File: src/rtl/drive_sequencer.sv
// Maneuver sequencer: mirrors line-follow steering and pre-empts it with timed
// brake / reverse / pivot sequences on collisions or turning junctions.
module drive_sequencer #(
  parameter int unsigned BRAKE_CYCLES   = 2_500_000,
  parameter int unsigned REVERSE_CYCLES = 25_000_000,
  parameter int unsigned PIVOT_CYCLES   = 20_000_000,
  parameter int unsigned TIMER_W        = 26
) (
  input  logic       clk,
  input  logic       rst_n,
  input  logic       enable,
  input  logic       colDetect,
  input  logic       juncDetect,
  input  logic [1:0] juncTurn,
  input  logic [1:0] lineDir,
  output logic [1:0] leftCmd,
  output logic [1:0] rightCmd,
  output logic       leftFast,
  output logic       rightFast,
  output logic [2:0] state,
  output logic       busy,
  output logic       maneuverDone
);

  typedef enum logic [2:0] {
    S_IDLE    = 3'd0,
    S_FOLLOW  = 3'd1,
    S_BRAKE   = 3'd2,
    S_REVERSE = 3'd3,
    S_PIVOT   = 3'd4
  } state_t;

  localparam logic [1:0] CMD_COAST   = 2'b00;
  localparam logic [1:0] CMD_FORWARD = 2'b01;
  localparam logic [1:0] CMD_REVERSE = 2'b10;
  localparam logic [1:0] CMD_BRAKE   = 2'b11;

  localparam logic [TIMER_W-1:0] T_ZERO       = TIMER_W'(0);
  localparam logic [TIMER_W-1:0] T_ONE        = TIMER_W'(1);
  localparam logic [TIMER_W-1:0] BRAKE_LOAD   = TIMER_W'(BRAKE_CYCLES - 32'd1);
  localparam logic [TIMER_W-1:0] REVERSE_LOAD = TIMER_W'(REVERSE_CYCLES - 32'd1);
  localparam logic [TIMER_W-1:0] PIVOT_LOAD   = TIMER_W'(PIVOT_CYCLES - 32'd1);

  state_t               state_r, state_s;
  logic [TIMER_W-1:0]   timer_r, timer_s;
  logic                 cause_r, cause_s;
  logic                 pivot_dir_r, pivot_dir_s;
  logic                 col_toggle_r, col_toggle_s;
  logic                 done_s;
  logic                 cause_eff_s;
  logic                 timer_zero_s;
  logic [1:0]           left_cmd_s, right_cmd_s;
  logic                 left_fast_s, right_fast_s;
  logic                 busy_s;

  assign timer_zero_s = (timer_r == T_ZERO);
  assign cause_eff_s  = cause_r | colDetect;
  assign state        = state_r;

  // Next-state, timer and maneuver bookkeeping
  always_comb begin
    state_s      = state_r;
    timer_s      = timer_r;
    cause_s      = cause_r;
    pivot_dir_s  = pivot_dir_r;
    col_toggle_s = col_toggle_r;
    done_s       = 1'b0;
    if (!enable) begin
      state_s = S_IDLE;
      timer_s = T_ZERO;
    end else begin
      case (state_r)
        S_IDLE: begin
          state_s = S_FOLLOW;
          timer_s = T_ZERO;
        end
        S_FOLLOW: begin
          if (colDetect) begin
            state_s = S_BRAKE;
            cause_s = 1'b1;
            timer_s = BRAKE_LOAD;
          end else if (juncDetect && (juncTurn == 2'b01 || juncTurn == 2'b10)) begin
            state_s     = S_BRAKE;
            cause_s     = 1'b0;
            pivot_dir_s = (juncTurn == 2'b01);
            timer_s     = BRAKE_LOAD;
          end else begin
            state_s = S_FOLLOW;
          end
        end
        // A collision during a junction brake upgrades the cause without extending the brake
        S_BRAKE: begin
          cause_s = cause_eff_s;
          if (timer_zero_s) begin
            if (cause_eff_s) begin
              state_s = S_REVERSE;
              timer_s = REVERSE_LOAD;
            end else begin
              state_s = S_PIVOT;
              timer_s = PIVOT_LOAD;
            end
          end else begin
            timer_s = timer_r - T_ONE;
          end
        end
        S_REVERSE: begin
          if (timer_zero_s) begin
            state_s      = S_PIVOT;
            timer_s      = PIVOT_LOAD;
            pivot_dir_s  = col_toggle_r;
            col_toggle_s = ~col_toggle_r;
          end else begin
            timer_s = timer_r - T_ONE;
          end
        end
        S_PIVOT: begin
          if (colDetect) begin
            state_s = S_BRAKE;
            cause_s = 1'b1;
            timer_s = BRAKE_LOAD;
          end else if (timer_zero_s) begin
            state_s = S_FOLLOW;
            timer_s = T_ZERO;
            done_s  = 1'b1;
          end else begin
            timer_s = timer_r - T_ONE;
          end
        end
        default: begin
          state_s = S_IDLE;
          timer_s = T_ZERO;
        end
      endcase
    end
  end

  // Motor commands decoded from the upcoming state so they register alongside it
  always_comb begin
    left_cmd_s   = CMD_COAST;
    right_cmd_s  = CMD_COAST;
    left_fast_s  = 1'b0;
    right_fast_s = 1'b0;
    case (state_s)
      S_IDLE: begin
        left_cmd_s  = CMD_COAST;
        right_cmd_s = CMD_COAST;
      end
      S_FOLLOW: begin
        case (lineDir)
          2'b00: begin
            left_cmd_s   = CMD_FORWARD;
            right_cmd_s  = CMD_FORWARD;
            left_fast_s  = 1'b1;
            right_fast_s = 1'b1;
          end
          2'b01: begin
            left_cmd_s   = CMD_FORWARD;
            right_cmd_s  = CMD_FORWARD;
            right_fast_s = 1'b1;
          end
          2'b10: begin
            left_cmd_s  = CMD_FORWARD;
            right_cmd_s = CMD_FORWARD;
            left_fast_s = 1'b1;
          end
          default: begin
            left_cmd_s  = CMD_BRAKE;
            right_cmd_s = CMD_BRAKE;
          end
        endcase
      end
      S_BRAKE: begin
        left_cmd_s  = CMD_BRAKE;
        right_cmd_s = CMD_BRAKE;
      end
      S_REVERSE: begin
        left_cmd_s   = CMD_REVERSE;
        right_cmd_s  = CMD_REVERSE;
        left_fast_s  = 1'b1;
        right_fast_s = 1'b1;
      end
      S_PIVOT: begin
        if (pivot_dir_s) begin
          left_cmd_s  = CMD_REVERSE;
          right_cmd_s = CMD_FORWARD;
        end else begin
          left_cmd_s  = CMD_FORWARD;
          right_cmd_s = CMD_REVERSE;
        end
      end
      default: begin
        left_cmd_s  = CMD_COAST;
        right_cmd_s = CMD_COAST;
      end
    endcase
  end

  assign busy_s = (state_s == S_BRAKE) || (state_s == S_REVERSE) || (state_s == S_PIVOT);

  // State, maneuver registers and registered outputs
  always_ff @(posedge clk or negedge rst_n) begin
    if (!rst_n) begin
      state_r      <= S_IDLE;
      timer_r      <= T_ZERO;
      cause_r      <= 1'b0;
      pivot_dir_r  <= 1'b0;
      col_toggle_r <= 1'b0;
      leftCmd      <= CMD_COAST;
      rightCmd     <= CMD_COAST;
      leftFast     <= 1'b0;
      rightFast    <= 1'b0;
      busy         <= 1'b0;
      maneuverDone <= 1'b0;
    end else begin
      state_r      <= state_s;
      timer_r      <= timer_s;
      cause_r      <= cause_s;
      pivot_dir_r  <= pivot_dir_s;
      col_toggle_r <= col_toggle_s;
      leftCmd      <= left_cmd_s;
      rightCmd     <= right_cmd_s;
      leftFast     <= left_fast_s;
      rightFast    <= right_fast_s;
      busy         <= busy_s;
      maneuverDone <= done_s;
    end
  end

endmodule
File: config.mk
export PLATFORM = asap7
export DESIGN_NAME = drive_sequencer
export DESIGN_NICKNAME = d
export VERILOG_FILES = /design/src/rtl/drive_sequencer.sv
export SDC_FILE = /design/constraint.sdc
export NUM_CORES = 1
export LEC_CHECK = 0
export BUFFER_PORTS_ARGS = -buffer_cell BUFx2_ASAP7_75t_R
export CORE_ASPECT_RATIO = 1.5
export CORE_MARGIN = 0.5
export CORE_UTILIZATION = 30
export CORNER = TC
export CTS_CLUSTER_SIZE = 16
export DETAILED_ROUTE_END_ITERATION = 7
export GPL_TIMING_DRIVEN = 0
export SETUP_SLACK_MARGIN = 10.0
export SYNTH_ARGS = -nofsm -noshare
export SYNTH_HDL_FRONTEND = slang
export SYNTH_SLANG_ARGS = --single-unit
File: constraint.sdc
# times in ps, capacitances in fF
create_clock -name clk -period 320 [get_ports clk]
set_clock_uncertainty 15 [all_clocks]
set_input_delay 32 -clock clk [delete_from_list [all_inputs] [get_ports clk]]
set_output_delay 32 -clock clk [all_outputs]
set_load 1 [all_outputs]
### Yosys cells after proc, flatten, opt, wreduce, memory -nomap -nowiden

Index checks and enable logic that the tools add are counted.

* output and inout bits: 11
* logic and storage cells: 82
* bits in latches: 0
* bits in read-only memories: 0
* memories kept: 0
* input bits: 9
* register bits: 40
* RAM bits: 0

* $add $sub $neg: 1
* divide/modulo/power cells: 0
* eq/ne operators: 15
* $lt $le $gt $ge: 0
* multipliers: 0
* bitwise logic cells: 2
* shift operators: 0
* reductions and logical operators: 13
* mux-type cells: 40

Operators by type and width (count)
* 26-bit 2-to-1 mux: 7
* 26-bit one-hot mux with 4 select lines: 1
* 26-bit logical NOT: 1
* 26-bit by 1-bit subtractor with 26-bit output, second input constant: 1
* 23-bit 2-to-1 mux: 1
* 3-bit 2-to-1 mux: 6
* 2-bit one-hot mux with 4 select lines: 2
* 3-bit one-hot mux with 5 select lines: 1
* 1-bit 2-to-1 mux: 13
* 3-bit by 2-bit equality test with 1-bit output, second input constant: 4
* 2-bit 2-to-1 mux: 5
* 3-bit by 1-bit equality test with 1-bit output, second input constant: 2
* 3-bit equality test, second input constant: 2
* 1-bit one-hot mux with 2 select lines: 3
* 2-bit by 1-bit equality test with 1-bit output, second input constant: 2
* 2-bit equality test, second input constant: 2
* 4-bit != test, second input constant: 1
* 4-bit AND reduction: 1
* 2-bit OR reduction: 2
* 3-bit logical NOT: 1
* 1-bit logical OR: 3
* 3-bit != test, second input constant: 1
* 1-bit one-hot mux with 3 select lines: 1
* 3-bit AND reduction: 1
* other kinds (7): 7

### Longest topological paths before layout

* depth in word-level cells: 10
* gate-level depth with buffers: 9
* depth with buffers taken out: 6

### Worst setup path before layout

No wires, ideal clock.

* path kind: flip-flop to flip-flop
* from: register timer_r[2]
* to: register timer_r[0]
* setup time: 21.6 ps
* period minus slack after synthesis: 343.7 ps
* data required time: 283.4 ps
* slack: -23.7 ps
* stages on the path, launching flop included: 9
* data arrival time: 307.2 ps
* path buffers: 2
* path through: DFFASRHQNx1 -> AND4x2 -> AND4x2 -> AND4x1 -> OA21x2 -> BUFx6f -> AO21x2 -> BUFx6f -> AO32x2

* word-level cells in the longest chain between the ends: 5
* elaborated cells on any way between the ends: 7
* those cells by class: mux (6); reduce/logical (1)

RTL lines
* from (decl): line 45 `logic [TIMER_W-1:0] timer_r, timer_s;`
* from (signal assigned): line 216 `timer_r <= timer_s;`
* 26-bit logical NOT *: line 56 `assign timer_zero_s = (timer_r == T_ZERO);`
* 26-bit 2-to-1 mux: line 121 `end else if (timer_zero_s) begin`
* 26-bit 2-to-1 mux: line 117 `if (colDetect) begin`
* 26-bit one-hot mux with 4 select lines *: line 72 `case (state_r)`
* 26-bit 2-to-1 mux *: line 68 `if (!enable) begin`

Mark *: on every way between the ends. The rest lies on a longest branch, timed or not.
A chain may end at the register's enable or synchronous reset.

### Final worst setup path

* from: register timer_r[12]
* to: register leftCmd[0]

* word-level cells in the longest chain between the ends: 7
* elaborated cells on any way between the ends: 16
* those cells by class: eq/ne (4); mux (11); reduce/logical (1)

RTL lines
* 26-bit logical NOT *: line 56
* 3-bit 2-to-1 mux: line 121
* 3-bit 2-to-1 mux: line 117
* 3-bit one-hot mux with 5 select lines: line 72
* 3-bit 2-to-1 mux: line 68
* 3-bit equality test, or another cell as far along: line 143 `case (state_s)`
* 2-bit one-hot mux with 4 select lines *: line 143
* via left_cmd_s[0]: line 52 `logic [1:0] left_cmd_s, right_cmd_s;`
* to (signal assigned): line 220 `leftCmd <= left_cmd_s;`
* to (decl): line 16 `output logic [1:0] leftCmd,`

The timed path passes the listed nets; every way through them passes the cells marked *.

==> impl_metrics.ini <==
[logic_synthesis]
synth_seq_area_share = 0.374
synth.top_cell.area_share = 0.374
synthFlopType = DFFASRHQNx1
synth_seq_cells = 40
async_flop_share = 1.00
synthMostInstantiatedCell = INVx1
synth_area_per_cell_sq_um = 0.134
synth_top_area_cell = DFFASRHQNx1
syn_inst = 302
synth_area_sq_um = 40.6
synthTopCellsByCount = 42 x INVx1, 40 x DFFASRHQNx1, 28 x AO21x1
synth_area_leaders = DFFASRHQNx1 37%, AO21x1 6.0%, AND2x2 5.0%
ys_warn_count = 1
ys_types = 40

[timing]
finalCriticalPeriod_ps = 333
finalCritPeriodShare = 1.04
setup_viol = 19
final-max-slew-violation-count = 0
hold_violations = 0
tightestPinTransition_ps = 186
worst_slack_ps = -12.5
slew_headroom = 0.418
rsz0062_at_grt = true
max_freq_mhz = 3010

[global_routing]
grt_pass1_wl_um = 1510
grt_usage = 0.0746
overflow = 0
grt_max_degree = 41
grt_pass1_vias = 3184

[cts]
cts_tree = built
clockBufferDepth = 2
cts_buffers = 5
cts_root_buf = BUFx4
cts.sinks = 40
clk_latency_ps = 58
htreeDepth = 2
clk_pin_slew_ps = 25

[cells_and_area]
layout-drive-gt1-share = 0.458
nets = 438
antenna_cells = 0
synthToLayoutAreaGrowth_pct = 34.1
stdcell_count = 534
fin_util = 0.410

[place]
place_hpwl_um = 670
globalplace.congestion = 0.519
dp.cells = 463
io_buffers = 18

[min_path]
min_path_type = input port to async pin

[drt]
drtIter0Drc = 24
drc = 0
dr.pass1.iters = 3
totalWireLength_um = 957
via_per_inst = 6.25
avgRoutedWirePerCell_um = 1.79
via_count = 3335
ant_nets = 0

[flow_run]
drv_cap = 0

[pwr]
total_power_w = 0.00123
cellLeakagePower_nw = 46.0
power.density_nw_per_um2 = 22600
peakVddDrop_mv = 4.25

[worst_setup_path]
cp_max_fo = 5
cp_num_cells = 8
crit_top_cell = BUFx6f
path_buf_inv = 2
critPathTopFamily = simple AND/OR/NAND/NOR gates
reg2reg_depth = 8
crit_slowest_cell = DFFASRHQNx1
crit_path_end_kind = flip-flop
slowest_delay_ps = 65
cp.arrival_ps = 359
path_cells = AND4x1, AND3x1, BUFx6f, BUFx6f, AND3x4, AOI211x1, XNOR2x2, AO22x2
critPathRequiredTime_ps = 346
critPathKind = flip-flop to flip-flop
start_kind = flip-flop

[floorplanning]
dieArea_sq_um = 160
start_util = 0.306
io_pins = 20
core_sq_um = 133
rows = 52
fp.dieH_um = 15.2
die_width_um = 10.5

[status]
status = complete, but fails checks
violations = negative setup slack
==> worst register-to-register path, stage delays in order, from the launching register on <==
cell and delay [ps]:
DFFASRHQNx1 65, AND4x1 42, AND3x1 32, BUFx6f 23, BUFx6f 18, AND3x4 29, AOI211x1 31, XNOR2x2 40
AO22x2 21
==> layout make-up <==
cell class | instances | area (sq um)
timing repair buffer | 82 | 7.49
buffer | 14 | 1.41
fill | 710 | 78.3
tap | 104 | 3.03
clock inverter | 2 | 0.160
multi-input combinational | 202 | 22.7
tie | 40 | 1.75
clock buffer | 6 | 0.714
sequential | 40 | 15.2
inverter | 44 | 1.97
==> flip-flops by register name, summed over array words and instances (netlist names), 2 cells and up <==
name	count
timer_r	26
state	3
leftCmd	2
rightCmd	2
==> repair_timing <==
action	CTS	global route
endpoints found under the hold margin	43	0
pin swaps	26	17
gates resized for setup	31	9
gates cloned	1	0
hold buffers	8	0
setup buffers	44	11
endpoints found under the setup margin	34	36
==> cell families after synthesis <==
kind of cell / share of synthesized area
DFF: 0.374
AOI/OAI and AO/OA: 0.238
buffers and inverters: 0.0794
and+or+nand+nor: 0.256
xor gates and xnor gates: 0.0514
other: 0.00108
==> layout by cell type, fill, tap and decap left out, types with 5 or more instances in the layout <==
master / Yosys / layout
NAND2x1: 15 / 13
AND2x2: 23 / 19
AND3x1: 21 / 16
XNOR2x2: 12 / 12
BUFx6f: 2 / 17
BUFx2: 11 / 33
OR3x1: 8 / 8
BUFx3: 2 / 46
AO32x2: 6 / 6
OA21x2: 14 / 14
AO21x1: 28 / 28
BUFx4: 0 / 5
AND4x1: 13 / 11
DFFASRHQNx1: 40 / 40
OA211x2: 9 / 9
AND4x2: 3 / 5
TIEHIx1: 1 / 40
INVx1: 42 / 41
AO221x1: 5 / 5
==> through the flow <==
step	hold WS [ps]	TNS, ps	setup WS, ps	instance area (sq um)
after global routing	11.2	-261	-18.4	54.4
after detailed placement	32.8	-611	-48.5	46.7
final	4.75	-118	-12.5	54.4
after CTS	5.01	-146	-16.1	53.1
after global placement	32.8	-552	-45.9	46.7
after floorplan	-4.16	-145	-22.6	42.4
==> power breakdown <==
group          internal, W  switching (W)   total, W
sequential        0.000169      0.0000273   0.000196
combinational     0.000516       0.000418   0.000934
clock            0.0000442      0.0000539  0.0000981
==> metal layers <==
metal / vias to the layer above / track usage / part of all wire / routed length (um)
M1: 1283 / - / - / -
M2: 1876 / 0.142 / 0.34 / 325
M3: 151 / 0.182 / 0.59 / 566
M4: 25 / 0.0111 / 0.046 / 44
M5: 0 / 0.0208 / 0.022 / 21
M6: 0 / 0 / 0 / 0
M7: - / 0 / 0 / 0
==> final timing paths <==
check	slack, ps	startpoint	to
min reg2reg	59	col_toggle_r	col_toggle_r
max reg2reg	-13	timer_r[12]	leftCmd[0]
max in group asynchronous	246	rst_n	timer_r[0]
min in group clk	13	enable	timer_r[21]
min	5	rst_n	timer_r[16]
max	-13	timer_r[12]	leftCmd[0]
No activity file was read; power rests on OpenSTA's default activity.
